--- config.mk ---
export PLATFORM = ihp-sg13g2
export DESIGN_NAME = oled_receiver
export DESIGN_NICKNAME = d
export VERILOG_FILES = /design/src/rtl/oled_pkg.sv /design/src/rtl/oled_spi_deserialiser.sv /design/src/rtl/oled_receiver.sv
export SDC_FILE = /design/constraint.sdc
export NUM_CORES = 1
export LEC_CHECK = 0
export ABC_AREA = 1
export BUFFER_PORTS_ARGS = -buffer_cell sg13g2_buf_2
export CAP_MARGIN = 20
export CORE_MARGIN = 17
export CORE_UTILIZATION = 50
export DETAILED_ROUTE_END_ITERATION = 10
export PLACE_DENSITY = 0.71
export SYNTH_ARGS = -nofsm -noshare
export SYNTH_HDL_FRONTEND = slang
export SYNTH_SLANG_ARGS = --single-unit
export TNS_END_PERCENT = 30
--- constraint.sdc ---
create_clock -name HCLK -period 1.8 [get_ports HCLK]
set_clock_uncertainty 0.2 [all_clocks]
set_input_delay 0.09 -clock HCLK [delete_from_list [all_inputs] [get_ports HCLK]]
set_output_delay 0.09 -clock HCLK [all_outputs]
set_load 0.01 [all_outputs]
--- src/rtl/oled_pkg.sv ---
// Shared definitions for the OLED serial link: command codes, decoder states
// and the colour constants also used by the transmitter side.
package oled_pkg;

  // Command bytes (sent with DnC = 0)
  localparam logic [7:0] SetX     = 8'h15;
  localparam logic [7:0] SetY     = 8'h75;
  localparam logic [7:0] SetPixel = 8'h5C;

  // RGB565 colours shared with the OLED manager
  localparam logic [15:0] ColourBlue  = 16'h001F;
  localparam logic [15:0] ColourWhite = 16'hFFFF;

  // Command/data decoder states
  typedef enum logic [2:0] {
    Idle,
    ColStart,
    ColEnd,
    RowStart,
    RowEnd,
    PixHi,
    PixLo
  } dec_state_t;

endpackage

--- src/rtl/oled_spi_deserialiser.sv ---
// Oversampled SPI byte receiver: detects SCLK rising edges on the system clock,
// shifts SDIN in MSB first and flags the strobe that completes each byte.
module oled_spi_deserialiser
  import oled_pkg::*;
(
  input  logic       clk,
  input  logic       rst_n,
  input  logic       cs_n,
  input  logic       dnc,
  input  logic       sdin,
  input  logic       sclk,
  output logic       byte_valid,
  output logic [7:0] byte_data,
  output logic       byte_dnc
);

  logic       sclk_q;
  logic [2:0] bit_cnt;
  // Only the seven oldest bits need storing; the eighth arrives on the completing strobe.
  logic [6:0] shift;
  logic       strobe;

  assign strobe = sclk & ~sclk_q & ~cs_n;

  // Edge history, shift register and bit count; a deselect drops any partial byte.
  always_ff @(posedge clk or negedge rst_n) begin
    if (!rst_n) begin
      sclk_q  <= 1'b0;
      bit_cnt <= '0;
      shift   <= '0;
    end else begin
      sclk_q <= sclk;
      if (cs_n) begin
        bit_cnt <= '0;
      end else if (strobe) begin
        shift   <= {shift[5:0], sdin};
        bit_cnt <= bit_cnt + 3'd1;
      end
    end
  end

  // The byte is presented combinationally in its completing strobe cycle so the
  // decoder acts on the same clock edge.
  assign byte_valid = strobe && (bit_cnt == 3'd7);
  assign byte_data  = {shift, sdin};
  assign byte_dnc   = dnc;

endmodule

--- src/rtl/oled_receiver.sv ---
// Display-side model of the OLED link: decodes SetX/SetY/SetPixel sequences,
// tracks the column/row window and emits one registered pixel write per colour pair.
module oled_receiver
  import oled_pkg::*;
#(
  parameter int XWidth = 7,
  parameter int YWidth = 7,
  parameter int ColMax = 127,
  parameter int RowMax = 127
) (
  input  logic              HCLK,
  input  logic              HRESETn,
  input  logic              nCS,
  input  logic              DnC,
  input  logic              SDIN,
  input  logic              SCLK,
  output logic              pix_valid,
  output logic [XWidth-1:0] pix_x,
  output logic [YWidth-1:0] pix_y,
  output logic [15:0]       pix_data,
  output logic              window_done,
  output logic              cmd_err,
  output logic              stray_data
);

  logic       byte_valid;
  logic [7:0] byte_data;
  logic       byte_dnc;

  oled_spi_deserialiser u_deser (
    .clk        (HCLK),
    .rst_n      (HRESETn),
    .cs_n       (nCS),
    .dnc        (DnC),
    .sdin       (SDIN),
    .sclk       (SCLK),
    .byte_valid (byte_valid),
    .byte_data  (byte_data),
    .byte_dnc   (byte_dnc)
  );

  dec_state_t        state, next_state;
  logic [XWidth-1:0] col_start, col_end, cur_x, next_x;
  logic [YWidth-1:0] row_start, row_end, cur_y, next_y;
  logic [7:0]        hi;
  logic              pix_fire, err_fire, stray_fire, known_cmd, at_col_end, at_end;

  // Decoder state register
  always_ff @(posedge HCLK or negedge HRESETn) begin
    if (!HRESETn) state <= Idle;
    else          state <= next_state;
  end

  // Next state: a command byte always overrides the current sequence
  always_comb begin
    next_state = state;
    if (byte_valid) begin
      if (!byte_dnc) begin
        case (byte_data)
          SetX:     next_state = ColStart;
          SetY:     next_state = RowStart;
          SetPixel: next_state = PixHi;
          default:  next_state = Idle;
        endcase
      end else begin
        case (state)
          ColStart: next_state = ColEnd;
          RowStart: next_state = RowEnd;
          PixHi:    next_state = PixLo;
          PixLo:    next_state = PixHi;
          default:  next_state = Idle;
        endcase
      end
    end
  end

  // Event decode for the registered pulse outputs
  always_comb begin
    known_cmd  = (byte_data == SetX) || (byte_data == SetY) || (byte_data == SetPixel);
    pix_fire   = byte_valid && byte_dnc && (state == PixLo);
    stray_fire = byte_valid && byte_dnc && (state == Idle);
    err_fire   = byte_valid && !byte_dnc && !known_cmd;
  end

  // Raster advance: wrap to col_start at col_end, stepping the row the same way.
  // Plain modular increment makes end<start windows wrap through the maximum.
  assign at_col_end = (cur_x == col_end);
  assign at_end     = at_col_end && (cur_y == row_end);
  assign next_x     = at_col_end ? col_start : cur_x + XWidth'(1);
  assign next_y     = !at_col_end ? cur_y :
                      (cur_y == row_end) ? row_start : cur_y + YWidth'(1);

  // Window registers, raster position and registered outputs
  always_ff @(posedge HCLK or negedge HRESETn) begin
    if (!HRESETn) begin
      col_start   <= '0;
      col_end     <= XWidth'(ColMax);
      row_start   <= '0;
      row_end     <= YWidth'(RowMax);
      cur_x       <= '0;
      cur_y       <= '0;
      hi          <= '0;
      pix_valid   <= 1'b0;
      pix_x       <= '0;
      pix_y       <= '0;
      pix_data    <= '0;
      window_done <= 1'b0;
      cmd_err     <= 1'b0;
      stray_data  <= 1'b0;
    end else begin
      pix_valid   <= pix_fire;
      window_done <= pix_fire && at_end;
      cmd_err     <= err_fire;
      stray_data  <= stray_fire;
      if (pix_fire) begin
        pix_x    <= cur_x;
        pix_y    <= cur_y;
        pix_data <= {hi, byte_data};
        cur_x    <= next_x;
        cur_y    <= next_y;
      end
      if (byte_valid && !byte_dnc && (byte_data == SetPixel)) begin
        cur_x <= col_start;
        cur_y <= row_start;
      end
      if (byte_valid && byte_dnc) begin
        case (state)
          ColStart: col_start <= byte_data[XWidth-1:0];
          ColEnd:   col_end   <= byte_data[XWidth-1:0];
          RowStart: row_start <= byte_data[YWidth-1:0];
          RowEnd:   row_end   <= byte_data[YWidth-1:0];
          PixHi:    hi        <= byte_data;
          default:  ;
        endcase
      end
    end
  end

endmodule

==> flow_summary.toml, run 1 <==
[power_and_ir_drop]
pwr-share-clk_pct = 28.1
p_seq_share_pct = 68.4
pwr_density_cell_nw_per_um2 = 470
power_mw = 4.40
static-leakage-power_nw = 460
power_frac_comb_pct = 3.5
p_int_mw = 3.72
p_sw_uw = 680
ir_drop_v = 0.00799
switching_share_pct = 15.4

[clock_network]
clk_path_buf_depth = 2
clkTransAtPathRegs_ns = 0.04
numCtsBuffers = 17
cts_htree_levels = 4
clk_latency_ns = 0.34
cts_tree = "built"
clk_root_buffer_cell = "buf_4"
cts.sinks = 98

[drt]
drt-total-wl_um = 13800
top_layer = "Metal5"
detail-route-antenna-nets = 0
via_count = 3481
metal2_length_um = 6990
drc_errors = 0
drt_iter0_drc = 222
drt-pass1-iter-count = 4
metal4_length_um = 483
via_per_inst = 5.81
avgRoutedWirePerCell_um = 23.0
wl_metal3_um = 6260

[worst_setup_path]
worstSetupPathType = "flip-flop to flip-flop"
required_ns = 1.81
cp.arrival_ns = 1.64
slowest_stage = "buf_1"
crit_fanout = 8
cp_common_cell = "nor2_2"
critPathMaxStageDelay_ns = 0.19
start_kind = "flip-flop"
crit_chain = "inv_1, nand3b_1, nor2_2, inv_4, nor2_2, inv_1, nor2_2, buf_1, nor2_1, a21oi_1"
cp-end-kind = "flip-flop"

[floorplan]
die-area_um2 = 26500
fp.dieH_um = 163
pin_count = 40
die_w_um = 163
num_rows = 33
core_region_area_um2 = 16000
n_tap_cell = 0
start_util_pct = 52.0

[synthesis]
synth-simple-area-share_pct = 21.2
synth_top_area_cell = "dfrbpq_1"
synth_comb_area_leader = "simple AND/OR/NAND/NOR gates"
syn_avg_cell_area_um2 = 16.7
synth_mux_area_share_pct = 3.06
synth.most_common_cell = "nand2_1"
synth_warnings = 1
synth_top_area_share_pct = 57.8
synth_nets = 503
synthFlopType = "dfrbpq_1"
ys_seq_area_share_pct = 57.8
ys_types = 25
ys_top_cells_by_count = "145 x nand2_1, 98 x dfrbpq_1, 59 x o21ai_1"
synth_xor_area_share_pct = 4.72
syn-instance-count = 497
netlist_area_um2 = 8310
ys_ff_latch = 98
synth_compound_area_share_pct = 7.95
synthTopCellsByArea = "dfrbpq_1 58%, nand2_1 13%, o21ai_1 6.4%, mux2_1 3.1%, xnor2_1 2.4%"

[worst_hold_path]
hold_class = "input port to flip-flop"

[sta]
min_period_ns = 1.63
max_freq_mhz = 615
post-route-period-util_pct = 90.3
rsz0062_at_grt = "false"
hold_violations = 0
finalSetupTns_ns = 0
worst_slew_pin_slew_ns = 0.292
slew_viol_final = 0
drv_fanout = 1
hold-worst-slack_ns = 0.0281
setup_viol = 0
relSlewSlack_pct = 88.4

[global_route]
antenna_found_initial = 0
grt_pass1_vias = 3547
grt_max_degree = 17
grt_remaining_overflow = 0
track_usage_pct = 7.40
grt_pass1_wl_um = 22200

[outcome]
status = "complete, but fails checks"
failed_checks = "fanout limit"

[cells_and_area]
fin_cells = 599
syn2layout_area_growth_pct = 12.8
largest_register_ffs = 16
antenna_cells = 0
top_register = "pix_data"
fin_nets = 593
post_route_cells_drive_above_1_share_pct = 11.4
reg_top3 = "pix_data (16), hi (8)"

[flow_run]
drv_cap = 0

[placed_design]
dp_hpwl_um = 10400
gp_congestion = 0.512
dp.cells = 559
portBuffers = 39
==> layout by cell type, fill, tap and decap left out, types with 2 or more instances in the layout <==
cell / n
a21oi_1: 11
nor2_2: 4
buf_8: 16
dfrbpq_1: 98
nor2_1: 26
nand3_1: 22
buf_1: 54
buf_2: 41
xor2_1: 13
o21ai_1: 59
xnor2_1: 14
nand4_1: 4
inv_1: 43
nand2_2: 3
mux2_1: 14
dlygate4sd3_1: 5
nor3_1: 2
nor4_1: 2
nand2b_1: 10
nand2_1: 145
nor2b_1: 5
inv_4: 3
==> logic make-up after synthesis <==
family,count (synthesis)
flops,98
xor+xnor,27
buf+inv,61
mux,14
simple gates,225
compound gates,72
==> area by class of cell <==
cell class / count / area, um2
Clock buffer: 17 / 392
Clock inverter: 14 / 76.2
Fill cell: 852 / 6610
Inverter: 32 / 191
Multi-Input combinational cell: 338 / 3070
Sequential cell: 98 / 4800
Timing Repair Buffer: 100 / 846
==> per-stage QoR <==
| step | utilization (%) | worst slack (ns) | area (um2) |
|---|---|---|---|
| 2_1_floorplan | - | 0.409 | 8310 |
| 4_1_cts | 58.4 | 0.107 | 9340 |
| 6_report | 58.6 | 0.175 | 9370 |
| 5_1_grt | 58.6 | 0.00342 | 9370 |
| 3_3_place_gp | 55.0 | 0.180 | 8790 |
| 3_5_place_dp | 55.0 | 0.117 | 8790 |
==> worst max-delay path: cells and delay by family, from the launching register on <==
| family | cells | cell delay, ns |
|---|---|---|
| and+or+nand+nor | 5 | 0.67 |
| AOI/OAI and AO/OA | 1 | 0.07 |
| buffers and inverters | 4 | 0.38 |
| DFF | 1 | 0.17 |
==> layer usage <==
metal,vias up,track usage (%)
Metal1,1864,-
Metal2,1548,18.2
Metal3,66,11.9
Metal4,3,0.138
Metal5,-,0
==> power by group through the flow <==
stage          Combinational (mW)  Sequential (mW)  Clock, mW
3_5_place_dp                0.149             3.05          0
6_report                    0.155             3.01       1.24
4_1_cts                     0.157             3.01       1.27
3_3_place_gp                0.147             3.05          0
5_1_grt                     0.177             3.01       1.34
2_1_floorplan              0.0635             3.04          0
==> repair_timing <==
item	CTS	global route
gates resized for setup	0	1
setup buffers	0	4
setup endpoints to repair	0	20
endpoints found under the hold margin	28	0
hold buffers	5	0
==> path summary, 6_finish.rpt <==
kind | startpoint | to | slack, ns | cells past startpoint
worst max-delay path | u_deser.sclk_q | row_start[5] | 0.17 | 10
worst min-delay path | SCLK | u_deser.sclk_q | 0.03 | 2
worst max register to register | u_deser.sclk_q | row_start[5] | 0.17 | 10
worst min register to register | pix_x[0] | pix_x[0] | 0.09 | 2
max in group asynchronous | HRESETn | col_end[5] | 0.69 | 4
min in group asynchronous | HRESETn | hi[4] | 0.15 | 2
No activity file was read; power rests on OpenSTA's default activity.
==> inputs of run 2 (changes only) <==
--- a/config.mk
+++ b/config.mk
@@ -11,7 +11,9 @@
 export CORE_MARGIN = 17
 export CORE_UTILIZATION = 50
 export DETAILED_ROUTE_END_ITERATION = 10
+export GPL_TIMING_DRIVEN = 0
 export PLACE_DENSITY = 0.71
+export SLEW_MARGIN = 25
 export SYNTH_ARGS = -nofsm -noshare
 export SYNTH_HDL_FRONTEND = slang
 export SYNTH_SLANG_ARGS = --single-unit
==> run 2 against run 1 <==
The run still ends with fanout limit unresolved. Largest cell class unchanged. Largest power group unchanged. Non-clock buffer count up 6. Global-route usage up 0.73 points. Highest routed layer unchanged. Cell area up 1.2%. Worst hold slack worse by 0.0049 ns.
==> flow_summary.toml, run 2 (synthesized netlist as in run 1, its figures left out) <==
[placed_design]
placedInstanceArea_um2 = 8860
dp_hpwl_um = 11300
gp_congestion = 0.501
portBuffers = 39

[drt]
avgRoutedWirePerCell_um = 25.1
via_count = 3634
metal4_length_um = 737
drt_iter0_drc = 189
detail-route-antenna-nets = 0
drt-pass1-iter-count = 4
via_per_inst = 6.01
metal2_length_um = 7430
drc_errors = 0
wl_metal3_um = 7040
drt-total-wl_um = 15200

[cells_and_area]
syn2layout_area_growth_pct = 14.2
fin_nets = 599
top_register = "pix_data"
most-common-layout-cells = "145 x nand2_1, 98 x dfrbpq_1, 59 x buf_2, 59 x o21ai_1, 41 x inv_1"
fillers = 831
design_area_um2 = 9480
reg_top3 = "pix_data (16), hi (8)"
antenna_cells = 0
post_route_cells_drive_above_1_share_pct = 15.2
layout_commonest_cell = "nand2_1"
final_util_pct = 59.3
largest_register_ffs = 16

[clock_network]
cts_tree = "built"
clk_path_buf_depth = 2
cts_htree_levels = 4
clk_latency_ns = 0.34
cts.sinks = 98
clk_root_buffer_cell = "buf_4"
numCtsBuffers = 17
clkTransAtPathRegs_ns = 0.04

[floorplan]
die-area_um2 = 26500
pin_count = 40
start_util_pct = 52.0
core_region_area_um2 = 16000
fp.dieH_um = 163
n_tap_cell = 0
num_rows = 33
die_w_um = 163

[worst_setup_path]
reg2reg_to = "hi[7]"
rr_startpoint = "u_deser.sclk_q"
crit_chain = "inv_1, nand3b_1, buf_4, nor2_2, inv_4, nor2_2, nand3_1, buf_2, buf_2, buf_2, o21ai_1"
cp_common_cell = "buf_2"
cp_top_family = "buffers and inverters"
slowest_stage = "dfrbpq_1"
crit_buf_inv = 6
crit_fanout = 8
critPathMaxStageDelay_ns = 0.17
cp-end-kind = "flip-flop"
worstSetupPathType = "flip-flop to flip-flop"
reg2reg_depth = 11
start_kind = "flip-flop"
required_ns = 1.79
cp.arrival_ns = 1.64
r2r_setup_slack_ns = 0.16

[sta]
min_period_ns = 1.64
relSlewSlack_pct = 88.9
post-route-period-util_pct = 91.3
rsz0062_at_grt = "false"
setup_viol = 0
max_freq_mhz = 608
worst_slew_pin_slew_ns = 0.280
slew_viol_final = 0
drv_fanout = 1
hold_violations = 0

[power_and_ir_drop]
pwr-share-clk_pct = 28.4
pwr_density_cell_nw_per_um2 = 466
p_int_mw = 3.72
switching_share_pct = 15.8
static-leakage-power_nw = 458
p_sw_uw = 698
power_frac_comb_pct = 3.4
ir_drop_v = 0.00762
p_seq_share_pct = 68.2

[worst_hold_path]
whs_path_depth = 2
hold_start = "SCLK"
worstHoldEndpoint = "u_deser.sclk_q"
hold_class = "input port to flip-flop"

[global_route]
grt_max_degree = 17
grt_pass1_wl_um = 24200
grt_remaining_overflow = 0
antenna_found_initial = 0
track_usage_pct = 8.13
grt_pass1_vias = 3705

[outcome]
failed_checks = "fanout limit"
status = "complete, but fails checks"

[flow_run]
drv_cap = 0
[run 2: final cells by class]
| cell class | count | area [um2] | area share [%] |
|---|---|---|---|
| Multi-Input combinational cell | 338 | 3070 | 32.4 |
| Clock buffer | 17 | 392 | 4.13 |
| Sequential cell | 98 | 4800 | 50.6 |
| Timing Repair Buffer | 77 | 704 | 7.42 |
| Inverter | 32 | 194 | 2.05 |
| Buffer | 29 | 247 | 2.60 |
| Clock inverter | 14 | 76.2 | 0.804 |
[run 2: repair_timing]
action	CTS	global route
hold buffers	5	0
endpoints found under the hold margin	23	0
gates resized for setup	2	10
endpoints found under the setup margin	10	56
pin swaps	0	3
setup buffers	0	6
[run 2: power groups by stage]
stage	Sequential (mW)	Combinational [mW]	Clock (mW)
finish	3.01	0.149	1.26
global route	3.01	0.166	1.36
CTS	3.01	0.149	1.27
detailed placement	3.04	0.142	0
global placement	3.05	0.126	0
floorplan	3.04	0.0635	0
[run 2: metrics by stage]
step                worst slack (ns)  instances  power [mW]  TNS (ns)  hold slack [ns]
floorplan                      0.409        497        3.10         0          -0.0778
global placement              0.0423        536        3.17         0         -0.00628
detailed placement          -0.00645        563        3.19  -0.00645         -0.00432
CTS                         0.000557        599        4.43         0          0.00247
global route                  0.0147        605        4.54         0          0.00298
finish                         0.156        605        4.42         0           0.0232
[run 2: layer usage]
layer,vias to the layer above,share of wire (%),track usage (%)
Metal5,-,0.072,0
Metal4,2,4.8,0
Metal3,93,46,13.3
Metal2,1658,49,19.9
Metal1,1881,-,-
[run 2: worst max path at each step]
stage,start,cells after the start,to
floorplan,u_deser.sclk_q,9,pix_x[4]
global placement,u_deser.shift[3],10,cur_y[2]
detailed placement,u_deser.sclk_q,10,pix_x[4]
CTS,u_deser.shift[2],10,cur_y[2]
global route,u_deser.sclk_q,11,row_end[6]
finish,u_deser.sclk_q,11,hi[7]
[run 2: worst reg2reg max path: stages (launching register included)]
cell      delay, ns
dfrbpq_1       0.17
inv_1          0.04
nand3b_1       0.08
buf_4          0.11
nor2_2         0.10
inv_4          0.06
nor2_2         0.14
nand3_1        0.11
buf_2          0.13
buf_2          0.10
buf_2          0.12
o21ai_1        0.13
==> inputs of run 3 (changes only) <==
--- a/config.mk
+++ b/config.mk
@@ -8,7 +8,7 @@
 export ABC_AREA = 1
 export BUFFER_PORTS_ARGS = -buffer_cell sg13g2_buf_2
 export CAP_MARGIN = 20
-export CORE_MARGIN = 17
+export CORE_MARGIN = 25
 export CORE_UTILIZATION = 50
 export DETAILED_ROUTE_END_ITERATION = 10
 export GPL_TIMING_DRIVEN = 0
==> run 3 against run 2 <==
The flow still finishes with violations (fanout limit). Combinational power increased by 5%. Flip-flop and latch count is the same. Via count shrank 1.6%. Cell area is 0.21% lower. Clock-buffer cell count unchanged. Clock power about the same. Critical path type unchanged.
==> flow_summary.toml, run 3 (synthesized netlist as in run 1, its figures left out) <==
[cells_and_area]
largest_register_ffs = 16
top_register = "pix_data"
final_util_pct = 59.2
post_route_cells_drive_above_1_share_pct = 14.4
fin_nets = 597
most-common-layout-cells = "145 x nand2_1, 98 x dfrbpq_1, 59 x o21ai_1, 55 x buf_2, 41 x inv_1"
design_area_um2 = 9460
layout_commonest_cell = "nand2_1"
syn2layout_area_growth_pct = 13.9
fillers = 832
antenna_cells = 0
fin_cells = 603
reg_top3 = "pix_data (16), hi (8)"

[drt]
drc_errors = 0
metal4_length_um = 255
drt-pass1-iter-count = 4
via_count = 3577
via_per_inst = 5.93
metal2_length_um = 7850
drt-total-wl_um = 15300
avgRoutedWirePerCell_um = 25.3
wl_metal3_um = 7160
drt_iter0_drc = 170
detail-route-antenna-nets = 0

[sta]
slew_viol_final = 0
hold_violations = 0
finalSetupTns_ns = 0
post-route-period-util_pct = 93.2
drv_fanout = 1
min_period_ns = 1.68
setup_viol = 0
max_freq_mhz = 596
relSlewSlack_pct = 87.9
worst_slew_pin_slew_ns = 0.305

[global_route]
track_usage_pct = 6.82
grt_max_degree = 17
grt_pass1_vias = 3774
grt_remaining_overflow = 0
antenna_found_initial = 0
grt_pass1_wl_um = 24600

[worst_setup_path]
rr_startpoint = "u_deser.sclk_q"
start_kind = "flip-flop"
required_ns = 1.81
cp-startpoint = "u_deser.sclk_q"
cp-end-kind = "flip-flop"
r2r_setup_slack_ns = 0.12
crit_fanout = 8
cp.arrival_ns = 1.69
worstSetupPathType = "flip-flop to flip-flop"
slowest_stage = "buf_1"
reg2reg_to = "pix_data[3]"
crit_chain = "inv_1, nand3b_1, buf_4, nor2_2, inv_4, nor2_2, nand3_1, buf_2, buf_2, buf_1, nand2_1, o21ai_1"
reg2reg_depth = 12
critPathMaxStageDelay_ns = 0.18

[floorplan]
die-area_um2 = 32000
start_util_pct = 52.0
core_region_area_um2 = 16000
num_rows = 33
pin_count = 40
fp.dieH_um = 179
die_w_um = 179
n_tap_cell = 0

[placed_design]
portBuffers = 39
dp_hpwl_um = 11500
placedInstanceArea_um2 = 8850
dp.cells = 562
gp_congestion = 0.509

[worst_hold_path]
whs_path_depth = 2
hold_class = "flip-flop to flip-flop"
worstHoldEndpoint = "pix_x[0]"
hold_start = "pix_x[0]"

[flow_run]
drv_cap = 0

[outcome]
status = "complete, but fails checks"
failed_checks = "fanout limit"

[power_and_ir_drop]
ir_drop_v = 0.00609
static-leakage-power_nw = 459
pwr_density_cell_nw_per_um2 = 467

[clock_network]
clk_path_buf_depth = 2
cts.sinks = 98
clkTransAtPathRegs_ns = 0.04
cts_htree_levels = 4
clk_root_buffer_cell = "buf_4"
clk_latency_ns = 0.34
numCtsBuffers = 17
cts_tree = "built"
## run 3: area by class of cell
class,instances,area [um2],area share [%]
inverter,32,194,2.05
sequential,98,4800,50.7
clock inverter,14,76.2,0.805
buffer,29,247,2.61
multi-input combinational,338,3070,32.4
timing repair buffer,75,684,7.23
clock buffer,17,392,4.14
## run 3: how the worst max path moves through the flow
| stage | depth (start not counted) | endpoint | slack (ns) |
|---|---|---|---|
| 3_5_place_dp | 10 | pix_x[1] | -0.01 |
| 4_1_cts | 11 | pix_data[0] | 0.02 |
| 6_report | 12 | pix_data[3] | 0.12 |
| 3_3_place_gp | 10 | cur_y[2] | -0.01 |
| 5_1_grt | 12 | row_start[6] | -0.004 |
| 2_1_floorplan | 9 | pix_x[4] | 0.41 |
## run 3: what timing repair did
| action | 4_1_cts | 5_1_grt |
|---|---|---|
| setup buffers | 0 | 4 |
| pin swaps | 0 | 2 |
| endpoints found under the hold margin | 29 | 1 |
| gates resized for setup | 2 | 4 |
| hold buffers | 5 | 1 |
| endpoints found under the setup margin | 11 | 54 |
## run 3: power breakdown
part,internal [mW],switching [mW]
clock,0.694,0.554
combinational,0.0360,0.120
sequential,2.99,0.0243
total,3.72,0.697
## run 3: layer usage
metal   global-route usage [%]  share of wire (%)  vias to the layer above
Metal1                       -                  -                     1880
Metal2                    16.7                 51                     1636
Metal3                    11.1                 47                       61
Metal4                       0                1.7                        0
Metal5                       0                  0                        -
## run 3: metrics by stage
stage	power [mW]	worst slack [ns]	hold slack, ns
5_1_grt	4.54	-0.00448	0.102
4_1_cts	4.43	0.0169	0.0166
6_report	4.42	0.123	0.0880
3_3_place_gp	3.18	-0.0148	-0.00643
2_1_floorplan	3.10	0.409	-0.0778
3_5_place_dp	3.19	-0.0100	-0.00161
## run 3: worst max-delay path, delay by kind of cell, from the launching register on
| family | cells | cell delay [ns] |
|---|---|---|
| AND/OR/NAND/NOR | 5 | 0.49 |
| buffers and inverters | 6 | 0.63 |
| AO/OA/AOI/OAI | 1 | 0.05 |
| flip-flops | 1 | 0.17 |
